File: config.mk
export PLATFORM = ihp-sg13g2
export DESIGN_NAME = sfsram_ccc_apb_cfg_master
export DESIGN_NICKNAME = d
export VERILOG_FILES = /design/src/rtl/sfsram_ccc_cfg_pkg.sv /design/src/rtl/sfsram_sync2.sv /design/src/rtl/sfsram_ccc_apb_cfg_master.sv
export SDC_FILE = /design/constraint.sdc
export NUM_CORES = 1
export LEC_CHECK = 0
export ABC_CLOCK_PERIOD_IN_PS = 2500
export BUFFER_PORTS_ARGS = -buffer_cell sg13g2_buf_4
export CAP_MARGIN = 40
export CORE_UTILIZATION = 36
export DETAILED_ROUTE_END_ITERATION = 10
export SLEW_MARGIN = 20
export SYNTH_ARGS = -nofsm -noshare
export SYNTH_HDL_FRONTEND = slang
export SYNTH_SLANG_ARGS = --single-unit
File: constraint.sdc
create_clock -name PCLK -period 2.5 [get_ports PCLK]
set_input_delay 0.125 -clock PCLK [delete_from_list [all_inputs] [get_ports PCLK]]
set_output_delay 0.125 -clock PCLK [all_outputs]
set_load 0.02 [all_outputs]
File: src/rtl/sfsram_ccc_cfg_pkg.sv
// Shared definitions for the FCCC dynamic-configuration APB initiator.
//   cmd_e     : fabric command encodings on REQ_CMD
//   state_e   : control FSM states
//   CCC_ADDR_W / CCC_DATA_W : CCC configuration bus widths
//   max_int() : elaboration helper used to size the shared counter
package sfsram_ccc_cfg_pkg;

    localparam int CCC_ADDR_W = 6;
    localparam int CCC_DATA_W = 8;

    typedef enum logic [1:0] {
        CMD_READ    = 2'b00,
        CMD_WRITE   = 2'b01,
        CMD_COMMIT  = 2'b10,
        CMD_ILLEGAL = 2'b11
    } cmd_e;

    typedef enum logic [2:0] {
        ST_IDLE      = 3'd0,
        ST_SETUP     = 3'd1,
        ST_ACCESS    = 3'd2,
        ST_RESP      = 3'd3,
        ST_ARST      = 3'd4,
        ST_WAIT_LOCK = 3'd5
    } state_e;

    function automatic int max_int(input int a, input int b);
        return (a > b) ? a : b;
    endfunction

endpackage

File: src/rtl/sfsram_sync2.sv
// Two-flop synchroniser for a single-bit asynchronous level.
//   clk : destination clock
//   rst : asynchronous active-high reset, both stages clear to 0
//   d   : asynchronous input
//   q   : synchronised output (two destination-clock cycles of latency)
module sfsram_sync2 (
    input  logic clk,
    input  logic rst,
    input  logic d,
    output logic q
);

    logic meta_q;
    logic sync_q;

    always_ff @(posedge clk or posedge rst) begin
        if (rst) begin
            meta_q <= 1'b0;
            sync_q <= 1'b0;
        end else begin
            meta_q <= d;
            sync_q <= meta_q;
        end
    end

    assign q = sync_q;

endmodule

File: src/rtl/sfsram_ccc_apb_cfg_master.sv
// APB initiator driving the FCCC dynamic-configuration port.
// Fabric commands (read / write / commit) are accepted one at a time while
// REQ_READY is high. Reads and writes run one two-phase APB transfer (the CCC
// has no PREADY/PSLVERR). A commit pulses PLL_ARST_N low, then waits for the
// synchronised LOCK, ignoring it for a short blanking window, and reports a
// timeout error if it never arrives.
// Ports:
//   PCLK, RESET                 : clock, asynchronous active-high reset
//   REQ_VALID/READY/CMD/ADDR/WDATA : command channel (READY high only in IDLE)
//   RSP_VALID/RDATA/ERR         : one-cycle completion, read data held
//   LOCK, LOCK_STATUS, LOCK_LOST : async PLL lock, its synchronised copy, sticky loss flag
//   PRESET_N PSEL PENABLE PWRITE PADDR PWDATA PRDATA : APB to the CCC
//   PLL_ARST_N                  : CCC PLL reset, active-low
// All outputs come straight from flops.
module sfsram_ccc_apb_cfg_master
    import sfsram_ccc_cfg_pkg::*;
#(
    parameter int ARST_CYCLES  = 16,
    parameter int LOCK_BLANK   = 4,
    parameter int LOCK_TIMEOUT = 4096
) (
    input  logic                  PCLK,
    input  logic                  RESET,
    input  logic                  REQ_VALID,
    output logic                  REQ_READY,
    input  logic [1:0]            REQ_CMD,
    input  logic [CCC_ADDR_W-1:0] REQ_ADDR,
    input  logic [CCC_DATA_W-1:0] REQ_WDATA,
    output logic                  RSP_VALID,
    output logic [CCC_DATA_W-1:0] RSP_RDATA,
    output logic                  RSP_ERR,
    input  logic                  LOCK,
    output logic                  LOCK_STATUS,
    output logic                  LOCK_LOST,
    output logic                  PRESET_N,
    output logic                  PSEL,
    output logic                  PENABLE,
    output logic                  PWRITE,
    output logic [CCC_ADDR_W-1:0] PADDR,
    output logic [CCC_DATA_W-1:0] PWDATA,
    input  logic [CCC_DATA_W-1:0] PRDATA,
    output logic                  PLL_ARST_N
);

    localparam int CNT_W = $clog2(max_int(ARST_CYCLES, LOCK_TIMEOUT)) + 1;

    localparam logic [CNT_W-1:0] ARST_LAST    = CNT_W'(ARST_CYCLES - 1);
    localparam logic [CNT_W-1:0] BLANK_END    = CNT_W'(LOCK_BLANK);
    localparam logic [CNT_W-1:0] TIMEOUT_LAST = CNT_W'(LOCK_TIMEOUT - 1);
    localparam logic [CNT_W-1:0] CNT_SAT      = {CNT_W{1'b1}};

    state_e                  state_q,      state_d;
    logic [CNT_W-1:0]        cnt_q,        cnt_d;
    logic                    req_ready_q,  req_ready_d;
    logic                    rsp_valid_q,  rsp_valid_d;
    logic                    rsp_err_q,    rsp_err_d;
    logic [CCC_DATA_W-1:0]   rsp_rdata_q,  rsp_rdata_d;
    logic                    lock_lost_q,  lock_lost_d;
    logic                    lock_prev_q,  lock_prev_d;
    logic                    preset_n_q,   preset_n_d;
    logic                    psel_q,       psel_d;
    logic                    penable_q,    penable_d;
    logic                    pwrite_q,     pwrite_d;
    logic [CCC_ADDR_W-1:0]   paddr_q,      paddr_d;
    logic [CCC_DATA_W-1:0]   pwdata_q,     pwdata_d;
    logic                    pll_arst_n_q, pll_arst_n_d;

    logic lock_sync;
    logic lock_fall;
    logic in_commit;
    cmd_e req_cmd;

    sfsram_sync2 u_lock_sync (
        .clk (PCLK),
        .rst (RESET),
        .d   (LOCK),
        .q   (lock_sync)
    );

    assign req_cmd   = cmd_e'(REQ_CMD);
    assign lock_fall = lock_prev_q & ~lock_sync;
    assign in_commit = (state_q == ST_ARST) || (state_q == ST_WAIT_LOCK);

    always_comb begin
        // NOTE: every variable gets a default before the case so no path
        // leaves it unassigned; otherwise synthesis infers a latch.
        state_d      = state_q;
        cnt_d        = cnt_q;
        rsp_valid_d  = 1'b0;
        rsp_err_d    = 1'b0;
        rsp_rdata_d  = rsp_rdata_q;
        lock_lost_d  = lock_lost_q;
        lock_prev_d  = lock_sync;
        preset_n_d   = 1'b1;
        psel_d       = 1'b0;
        penable_d    = 1'b0;
        pwrite_d     = pwrite_q;
        paddr_d      = paddr_q;
        pwdata_d     = pwdata_q;
        pll_arst_n_d = 1'b1;

        unique case (state_q)
            ST_IDLE: begin
                // req_ready_q is still low on the first edge after reset, so
                // a command present then is not taken.
                if (REQ_VALID && req_ready_q) begin
                    unique case (req_cmd)
                        CMD_READ, CMD_WRITE: begin
                            state_d  = ST_SETUP;
                            psel_d   = 1'b1;
                            paddr_d  = REQ_ADDR;
                            pwrite_d = (req_cmd == CMD_WRITE);
                            pwdata_d = (req_cmd == CMD_WRITE) ? REQ_WDATA : '0;
                        end
                        CMD_COMMIT: begin
                            state_d      = ST_ARST;
                            pll_arst_n_d = 1'b0;
                            cnt_d        = '0;
                            lock_lost_d  = 1'b0;
                        end
                        default: begin
                            state_d     = ST_RESP;
                            rsp_valid_d = 1'b1;
                            rsp_err_d   = 1'b1;
                        end
                    endcase
                end
            end

            ST_SETUP: begin
                state_d   = ST_ACCESS;
                psel_d    = 1'b1;
                penable_d = 1'b1;
            end

            ST_ACCESS: begin
                // The CCC has no PREADY: every access completes in one cycle.
                state_d     = ST_RESP;
                rsp_valid_d = 1'b1;
                if (!pwrite_q) begin
                    rsp_rdata_d = PRDATA;
                end
            end

            ST_RESP: begin
                state_d = ST_IDLE;
            end

            ST_ARST: begin
                if (cnt_q == ARST_LAST) begin
                    state_d = ST_WAIT_LOCK;
                    cnt_d   = '0;
                end else begin
                    pll_arst_n_d = 1'b0;
                    cnt_d        = (cnt_q == CNT_SAT) ? cnt_q : cnt_q + CNT_W'(1);
                end
            end

            ST_WAIT_LOCK: begin
                // Lock is tested first so it wins over a coincident timeout.
                if (lock_sync && (cnt_q >= BLANK_END)) begin
                    state_d     = ST_RESP;
                    rsp_valid_d = 1'b1;
                end else if (cnt_q == TIMEOUT_LAST) begin
                    state_d     = ST_RESP;
                    rsp_valid_d = 1'b1;
                    rsp_err_d   = 1'b1;
                end else begin
                    cnt_d = (cnt_q == CNT_SAT) ? cnt_q : cnt_q + CNT_W'(1);
                end
            end

            default: begin
                state_d = ST_IDLE;
            end
        endcase

        // Placed after the case so a loss seen in IDLE overrides the clear
        // done by a commit accepted on the same edge.
        if (lock_fall && !in_commit) begin
            lock_lost_d = 1'b1;
        end

        req_ready_d = (state_d == ST_IDLE);
    end

    // NOTE: sequential state uses non-blocking assignments so every flop
    // samples pre-edge values regardless of statement order.
    always_ff @(posedge PCLK or posedge RESET) begin
        if (RESET) begin
            state_q      <= ST_IDLE;
            cnt_q        <= '0;
            req_ready_q  <= 1'b0;
            rsp_valid_q  <= 1'b0;
            rsp_err_q    <= 1'b0;
            rsp_rdata_q  <= '0;
            lock_lost_q  <= 1'b0;
            lock_prev_q  <= 1'b0;
            preset_n_q   <= 1'b0;
            psel_q       <= 1'b0;
            penable_q    <= 1'b0;
            pwrite_q     <= 1'b0;
            paddr_q      <= '0;
            pwdata_q     <= '0;
            pll_arst_n_q <= 1'b1;
        end else begin
            state_q      <= state_d;
            cnt_q        <= cnt_d;
            req_ready_q  <= req_ready_d;
            rsp_valid_q  <= rsp_valid_d;
            rsp_err_q    <= rsp_err_d;
            rsp_rdata_q  <= rsp_rdata_d;
            lock_lost_q  <= lock_lost_d;
            lock_prev_q  <= lock_prev_d;
            preset_n_q   <= preset_n_d;
            psel_q       <= psel_d;
            penable_q    <= penable_d;
            pwrite_q     <= pwrite_d;
            paddr_q      <= paddr_d;
            pwdata_q     <= pwdata_d;
            pll_arst_n_q <= pll_arst_n_d;
        end
    end

    assign REQ_READY   = req_ready_q;
    assign RSP_VALID   = rsp_valid_q;
    assign RSP_ERR     = rsp_err_q;
    assign RSP_RDATA   = rsp_rdata_q;
    assign LOCK_STATUS = lock_sync;
    assign LOCK_LOST   = lock_lost_q;
    assign PRESET_N    = preset_n_q;
    assign PSEL        = psel_q;
    assign PENABLE     = penable_q;
    assign PWRITE      = pwrite_q;
    assign PADDR       = paddr_q;
    assign PWDATA      = pwdata_q;
    assign PLL_ARST_N  = pll_arst_n_q;

endmodule
======== Yosys cells after proc, flatten, opt, wreduce, memory -nomap -nowiden ========
Index checks and enable logic that the tools add are counted.
storage, ports and cells
  bits of input ports ..................... 28
  word-level logic and storage cells ...... 86
  output and inout bits ................... 32
  bits in registers ....................... 50
operators by class
  reduce and logical (&&, ||, !) cells .... 18
  $lt $le $gt $ge ......................... 1
  equality and inequality tests ........... 13
  bitwise operators ....................... 3
  muxes and demuxes ....................... 33
  add/sub/neg operators ................... 1
operator list
  cell                   count
  $mux 13                6
  $pmux 13 s3            1
  $mux 1                 15
  $pmux 3 s5             1
  $add 13x1->13 const B  1
  $eq 13x12->1 const B   1
  $eq 13x13->1 const B   1
  $eq 13x4->1 const B    1
  $ge 13x3->1 const B    1
  $mux 3                 4
  $mux 8                 1
  $eq 3x3->1 const B     2
  $logic_not 3->1        2
  $ne 2x2->1 const B     3
  $pmux 1 s2             3
  $pmux 3 s2             1
  $reduce_and 3->1       2
  $reduce_bool 2->1      3
  $reduce_and 5->1       1
  $eq 3x1->1 const B     1
  $eq 3x2->1 const B     1
  $logic_and 1x1->1      3
  $pmux 1 s3             1
  $reduce_bool 3->1      1
  11 further kinds       12

======== Logic depth before layout (Yosys ltp) ========
Gate-level depths: netlist of the first run.
  depth in word-level cells ............... 6
  gate-level depth with buffers ........... 9
  mapped depth without buffers ............ 5

======== By module ========
From an unflattened synthesis of the first run, not the netlist that was laid out.
second synthesis, totals
  cells, all modules ...................... 221
  area, all modules ....................... 4,163.7 um^2
by module, submodules not included
  module                     area an instance (um^2)  seq. area each (um^2)  cells an instance  instances
  sfsram_ccc_apb_cfg_master  4,058.5                  2,351.5                218                1
  sfsram_sync2               105.2                    98.0                   3                  1

======== Worst setup path before layout of the first run ========
No wires, ideal clock.
  kind .................................... register to register
  start ................................... register cnt_q[0]
  end ..................................... register cnt_q[3]
  arrival time ............................ 1,125 ps
  stages on the path, launching flop included .. 10
  period minus slack after synthesis ...... 1,253 ps
  path slack .............................. 1,247 ps
  library setup time ...................... 127 ps
  buffers on the path ..................... 4
  data required time ...................... 2,373 ps
  cells stage by stage .................... dfrbpq_1 > and4_1 > buf_8 > and3_1 > buf_8 > a221oi_1 > buf_4 > or2_1 > buf_8 > a22oi_1
on the way
  word-level cells in the longest chain between the ends .. 5
  elaborated cells on any way between the ends .. 14
  classes of those cells .................. add/sub (1); order compare (1); eq/ne (5); mux (5); reduce/logical (2)
ends and longest elaborated chain
  what                                           line                                                                source
  start, declared                                sfsram_ccc_apb_cfg_master.sv:53                                     logic [CNT_W-1:0] cnt_q, cnt_d;
  start signal, assigned                         sfsram_ccc_apb_cfg_master.sv:208                                    cnt_q <= cnt_d;
  $add 13x1->13 or $eq 13x13->1 (tied branches)  sfsram_ccc_apb_cfg_master.sv:155, sfsram_ccc_apb_cfg_master.sv:169
  $mux 13                                        sfsram_ccc_apb_cfg_master.sv:155, sfsram_ccc_apb_cfg_master.sv:169
  $mux 13                                        sfsram_ccc_apb_cfg_master.sv:164                                    end else if (cnt_q == TIMEOUT_LAST) begin
  $mux 13                                        sfsram_ccc_apb_cfg_master.sv:161                                    if (lock_sync && (cnt_q >= BLANK_END)) begin
  $pmux 13 s3                                    sfsram_ccc_apb_cfg_master.sv:102                                    unique case (state_q)
Parallel ways exist; a longest one is shown, timed or not. The select of a mux whose other input is x is not followed.
A chain may end at the register's enable or synchronous reset.

======== Worst setup path after layout of the first run ========
  start ................................... register cnt_q[4]
  end ..................................... register cnt_q[9]
The elaborated chain is that of the path after synthesis.

==> run metrics, run 1 <==
final worst path period need 1450 ps; first-pass GRT wire length 12200 um; Metal4 wire len 31 um; Netlist cell types 27; vias in the first global route 1849; pin count of the biggest net entering global routing 9; slowest stage cell, crit path dfrbpq_1; Initial Util 0.370; CTS root buf buf_4; core area 11400 um2; Fin Setup TNS 0 ps; crit start category flop; clock sinks 50; Tcrit/Tclk final 0.581; Net Count, Synth 253; max_cap viols 0; final hold vios 0; CP Launch Point cnt_q[4]; Reg area 2450 um2; leak pwr 422 nW; HPWL Detailed 6100 um; FILL cells 678; dpl cells 287; port bufs 59; Die Height 143 um; # Post-CTS Setup Buffers 0; WP data arrival 1550 ps; Layout Nets 327; mapped cell area 4230 um2; FP Rows 28; skew final 5.04 ps; Synth-to-Final Area Change 23.4%; Slew HR 0.829; final setup violation count 0; Die W 143 um; Worst-Skew Late Latency 230 ps; crit path max fanout 8; Post-CTS Hold Buffers 1; Setup crit end kind flop; Multi-input gate area 1530 um2; PostCTS Resize Cnt 0; Tap Cells 0; GPL Wtd Cong 0.507; Worst-path clk slew 50 ps; Routed wire per std cell 25.7 um; Mapped Cells 225; final wirelength 7790 um; Worst Path Required 2600 ps; fin. max-slew vios 0; slowest stage delay, CP 230 ps; WL Metal3 3400 um; top cell type's share of synthesized area 0.579; Fmax 689 MHz; drc violations 0; RR Startpoint cnt_q[4]; remaining antenna violation count 0; Die ar. 20600 um2; hold_sp REQ_WDATA[4]; largest area contributor in the netlist dfrbpq_1; max-fanout violation count 0; register area share after synthesis 0.579; CTS H-tree lvls 3; routed length on Metal2 4350 um; critical path type flop to flop; min-delay worst type input pin to flop; detailed-route via count 1802; CTS Buffer Depth 2; Pre-Repair DR Iteration Count 6; I/O Pins 60; Synth warnings 1; Total GRT Usage 0.0530; worst path cell trace nor3_1 -> nand4_1 -> a221oi_1 -> or2_1 -> buf_1 -> a22oi_1; Avg Cell Area, Syn 18.8 um2; Synth Register Bits 50; global route total overflow 0; Initial DRC Count 110; slew at the pin closest to its max-slew limit 428 ps; initial antenna violation count 0; n_diodes 0; top cells by area, synth dfrbpq_1, mux2_1, o21ai_1; status finished, final reports clean; CTS tree built; fraction of layout cells with a size suffix above 1 0.231; hold_ws 61.6 ps; unrepaired setup endpoints after global routing no; CTS Buf Count 9; PwrDens 542 nW/um2; DR vias/cell 5.95; final non-filler cell total 303; maximum VDD drop 9430 uV; fin util 0.457
==> synth_stat cells <==
cell type,n
dfrbpq_1,50
o21ai_1,30
nand2_1,25
mux2_1,16
inv_1,14
nor2_1,11
a22oi_1,10
a21o_1,7
buf_1,7
a21oi_1,6
nand2b_1,6
nand3_1,5
nor3_1,5
and2_1,4
or2_1,4
a221oi_1,3
and4_1,3
buf_8,3
nand4_1,3
and3_1,2
buf_2,2
buf_4,2
nor2b_1,2
nor4_2,2
nand3b_1,1
or4_1,1
tiehi,1
==> placed cells by master (no fill, tap or decap), drive strengths merged <==
cell type    instances
nand3b               1
nor2                11
or2                  4
dlygate4sd3          1
nand2b               6
mux2                16
nand3                5
a21o                 7
nand4                3
and4                 3
tiehi                1
and2                 4
nor2b                2
inv                 20
nand2               25
and3                 2
dfrbpq              50
buf                 85
a21oi                6
nor4                 2
o21ai               30
or4                  1
nor3                 5
a221oi               3
a22oi               10
==> worst paths after layout <==
check,end,slack [ps],cells past startpoint
setup / recovery,cnt_q[9],1050,6
hold / removal,PWDATA[4],60,3
setup reg to reg,cnt_q[9],1050,6
hold reg to reg,u_lock_sync.q,190,0
max in group asynchronous,RSP_RDATA[6],1630,5
min in group asynchronous,u_lock_sync.meta_q,170,2
==> critical path: cells and delay by family (launching register included) <==
family	cells	cell delay (ps)
flip-flops	1	230
AO/OA/AOI/OAI	2	350
buffers and inverters	1	190
AND/OR/NAND/NOR	3	560
==> through the flow <==
| step | setup WS [ps] | instance area [um2] | total power, mW |
|---|---|---|---|
| floorplan | 1250 | 4230 | 2.15 |
| global placement | 1130 | 5040 | 2.53 |
| detailed placement | 1090 | 5040 | 2.54 |
| CTS | 1060 | 5220 | 2.86 |
| global route | 852 | 5220 | 2.99 |
| finish | 1050 | 5220 | 2.83 |
==> final cells by class <==
cell class                 instances  area share
inverter                          14      0.0146
sequential                        50       0.469
clock buffer                       9      0.0250
tie                                1     0.00139
multi-input combinational        146       0.293
timing repair buffer              77       0.191
clock inverter                     6     0.00626
==> logic make-up after synthesis <==
group,count (synthesis),synth area share
compound gates,56,0.134
buf+inv,28,0.0579
flops,50,0.579
mux,16,0.0686
other cells,1,0.00172
simple gates,74,0.158
==> power breakdown <==
part | internal (mW) | switching [mW]
clock | 0.140 | 0.173
sequential | 1.53 | 0.148
combinational | 0.425 | 0.406
==> registers in the layout (all words and copies together), names as in the netlist, 3 cells and up <==
signal	cells
cnt_q	13
PWDATA	8
RSP_RDATA	8
PADDR	6
state_q	3
==> per-layer routing <==
| layer | vias up | GRT usage | part of all wire |
|---|---|---|---|
| Metal5 | - | 0 | 0 |
| Metal4 | 0 | 0 | 0.0040 |
| Metal3 | 11 | 0.0826 | 0.44 |
| Metal2 | 821 | 0.136 | 0.56 |
| Metal1 | 970 | - | - |
Note: power is estimated with default switching activity, not from simulation.
==> run 2, diff against run 1 <==
--- a/config.mk
+++ b/config.mk
@@ -5,7 +5,7 @@
 export SDC_FILE = /design/constraint.sdc
 export NUM_CORES = 1
 export LEC_CHECK = 0
-export ABC_CLOCK_PERIOD_IN_PS = 2500
+export ABC_CLOCK_PERIOD_IN_PS = 1300
 export BUFFER_PORTS_ARGS = -buffer_cell sg13g2_buf_4
 export CAP_MARGIN = 40
 export CORE_UTILIZATION = 36
==> constraint.sdc (replaced) <==
create_clock -name PCLK -period 1.3 [get_ports PCLK]
set_input_delay 0.065 -clock PCLK [delete_from_list [all_inputs] [get_ports PCLK]]
set_output_delay 0.065 -clock PCLK [all_outputs]
set_load 0.02 [all_outputs]
==> run 2 against run 1 <==
  * Total power up 99%
  * First-iteration DRC count up 40%
  * Final cell count up 15%
  * Global-route usage up 0.30 points
  * Worst setup slack worse by 990 ps
  * Flip-flop and latch count unchanged
  * Sequential share of layout area down 4.4 points
  * Count of clock-buffer cells in the layout unchanged
  * Critical path depth up 1
  * Clock skew up 0.69 ps
  * Routed wire length up 7.4%
  * Critical path type unchanged
==> run metrics, run 2 (synthesis results as in run 1) <==
Worst Path Required 1380 ps (-1220 ps); Initial Util 0.370 (unchanged); global route total overflow 0 (unchanged); unrepaired setup endpoints after global routing yes; core area 11400 um2 (unchanged); fin util 0.506 (+0.0489); Worst-path clk slew 50 ps (about the same); drc violations 0 (unchanged); Die W 143 um (unchanged); crit path max fanout 5 (-3); Tap Cells 0 (unchanged); initial antenna violation count 0 (unchanged); Synth-to-Final Area Change 36.6%; n_diodes 0 (unchanged); final wirelength 8370 um (+7.4%); PwrDens 973 nW/um2 (+80%); Fin Setup TNS 0 ps (unchanged); Routed wire per std cell 24.1 um (-6.2%); clock sinks 50 (unchanged); GPL Wtd Cong 0.507 (about the same); detailed-route via count 1993 (+11%); FILL cells 653 (-3.7%); CTS root buf buf_4; crit start category flop; Reg2Reg Depth 7 (+1); Die Height 143 um (unchanged); hold_ws 27.1 ps (-34.6 ps); post-route cell area 5780 um2 (+11%); Worst-Skew Late Latency 230 ps (about the same); remaining antenna violation count 0 (unchanged); slew at the pin closest to its max-slew limit 236 ps (-193 ps); hold_sp PRDATA[0]; Setup crit end kind flop; final setup violation count 0 (unchanged); final worst path period need 1240 ps (-207 ps); Die ar. 20600 um2 (unchanged); port bufs 59 (unchanged); status finished, final reports clean; RR Startpoint cnt_q[10]; max-fanout violation count 0 (unchanged); FP Rows 28 (unchanged); Pre-Repair DR Iteration Count 4 (-2); placed instance area 5220 um2 (+3.5%); I/O Pins 60 (unchanged); Largest Register cnt_q; max_cap viols 0 (unchanged); leak pwr 394 nW (-6.7%); Slew HR 0.906 (+0.0768); Initial DRC Count 154 (+40%); fin. max-slew vios 0 (unchanged); CTS tree built; Total GRT Usage 0.0561 (+0.00303); CTS Buf Count 9 (unchanged); Power Total 5.62 mW (+99%); maximum VDD drop 7100 uV (-25%); critical path type flop to flop; vias in the first global route 2025 (+9.5%); min-delay worst type input pin to flop; hold endpoint RSP_RDATA[0]; HPWL Detailed 6410 um (+5.0%); Tcrit/Tclk final 0.957 (+0.377); WP data arrival 1320 ps (-230 ps); max reg flops 13 (unchanged); CTS Buffer Depth 2 (unchanged); Worst R2R Setup Slack 60 ps (-990 ps); worst r2r dst cnt_q[11]; fraction of layout cells with a size suffix above 1 0.265 (+0.0341); pin count of the biggest net entering global routing 9 (unchanged); most common cell after layout, fill and taps aside buf_4; Hold Crit Depth 2 (-1); first-pass GRT wire length 12900 um (+5.7%); skew final 5.73 ps (+0.694 ps); CTS H-tree lvls 3 (unchanged); DR vias/cell 5.74 (-3.4%); Fmax 803 MHz (+17%); final hold vios 0 (unchanged); Layout Nets 371 (+13%); commonest cells after routing, fill and taps aside buf_4, dfrbpq_1, buf_1
## run 2: changes by cell type in the layout (fill, tap and decap cells not counted), moves of 2 or more
cell	before	now
dfrbpq_2	0	5
dfrbpq_1	50	45
buf_8	0	3
or2_2	0	2
dlygate4sd3_1	1	17
buf_1	17	34
buf_2	0	7
or2_1	4	2
## run 2: cell type report
type                            instances  area, um2  share of cell area
Tie cell                                1       7.26             0.00126
Multi-Input combinational cell        146       1540               0.267
Clock inverter                          6       32.7             0.00565
Sequential cell                        50       2460               0.425
Inverter                               14       76.2              0.0132
Clock buffer                            9        131              0.0226
Timing Repair Buffer                  121       1530               0.265
## run 2: power by group
part | total [mW] | switching [mW] | internal [mW]
Sequential | 3.22 | 0.262 | 2.96
Clock | 0.618 | 0.348 | 0.269
Combinational | 1.78 | 0.855 | 0.926
Total | 5.62 | 1.47 | 4.16
## run 2: layer usage
layer / wire length [um] / vias to the layer above / track usage
Metal2: 4660 / 909 / 0.144
Metal1: - / 1059 / -
Metal3: 3570 / 25 / 0.0871
Metal4: 140 / 0 / 0
Metal5: 0 / - / 0
## run 2: worst max path at each step
stage              start   endpoint  cells past startpoint
6_report       cnt_q[10]  cnt_q[11]                      7
5_1_grt        cnt_q[10]  cnt_q[11]                      7
4_1_cts         cnt_q[1]  cnt_q[10]                      7
3_5_place_dp    cnt_q[2]  cnt_q[10]                      7
3_3_place_gp    cnt_q[2]   cnt_q[4]                      6
2_1_floorplan   cnt_q[0]   cnt_q[3]                      9
## run 2: metrics by stage
stage | setup slack (ps) | cells
final | 55.4 | 347
after detailed placement | 48.0 | 307
after floorplan | 47.5 | 225
after CTS | 37.2 | 328
after global placement | 67.7 | 307
after global routing | -39.5 | 347
## run 2: what timing repair did
item / CTS / global route
hold endpoints to repair: 6 / 11
gates resized for setup: 0 / 16
setup buffers: 0 / 8
hold buffers: 6 / 11
endpoints found under the setup margin: 0 / 12
## run 2: worst max-delay path: stages (launching register included)
cell,delay [ps]
dfrbpq_2,200
nor4_2,160
nand4_1,150
a221oi_1,200
buf_2,150
buf_8,80
nor3_1,40
a221oi_1,110
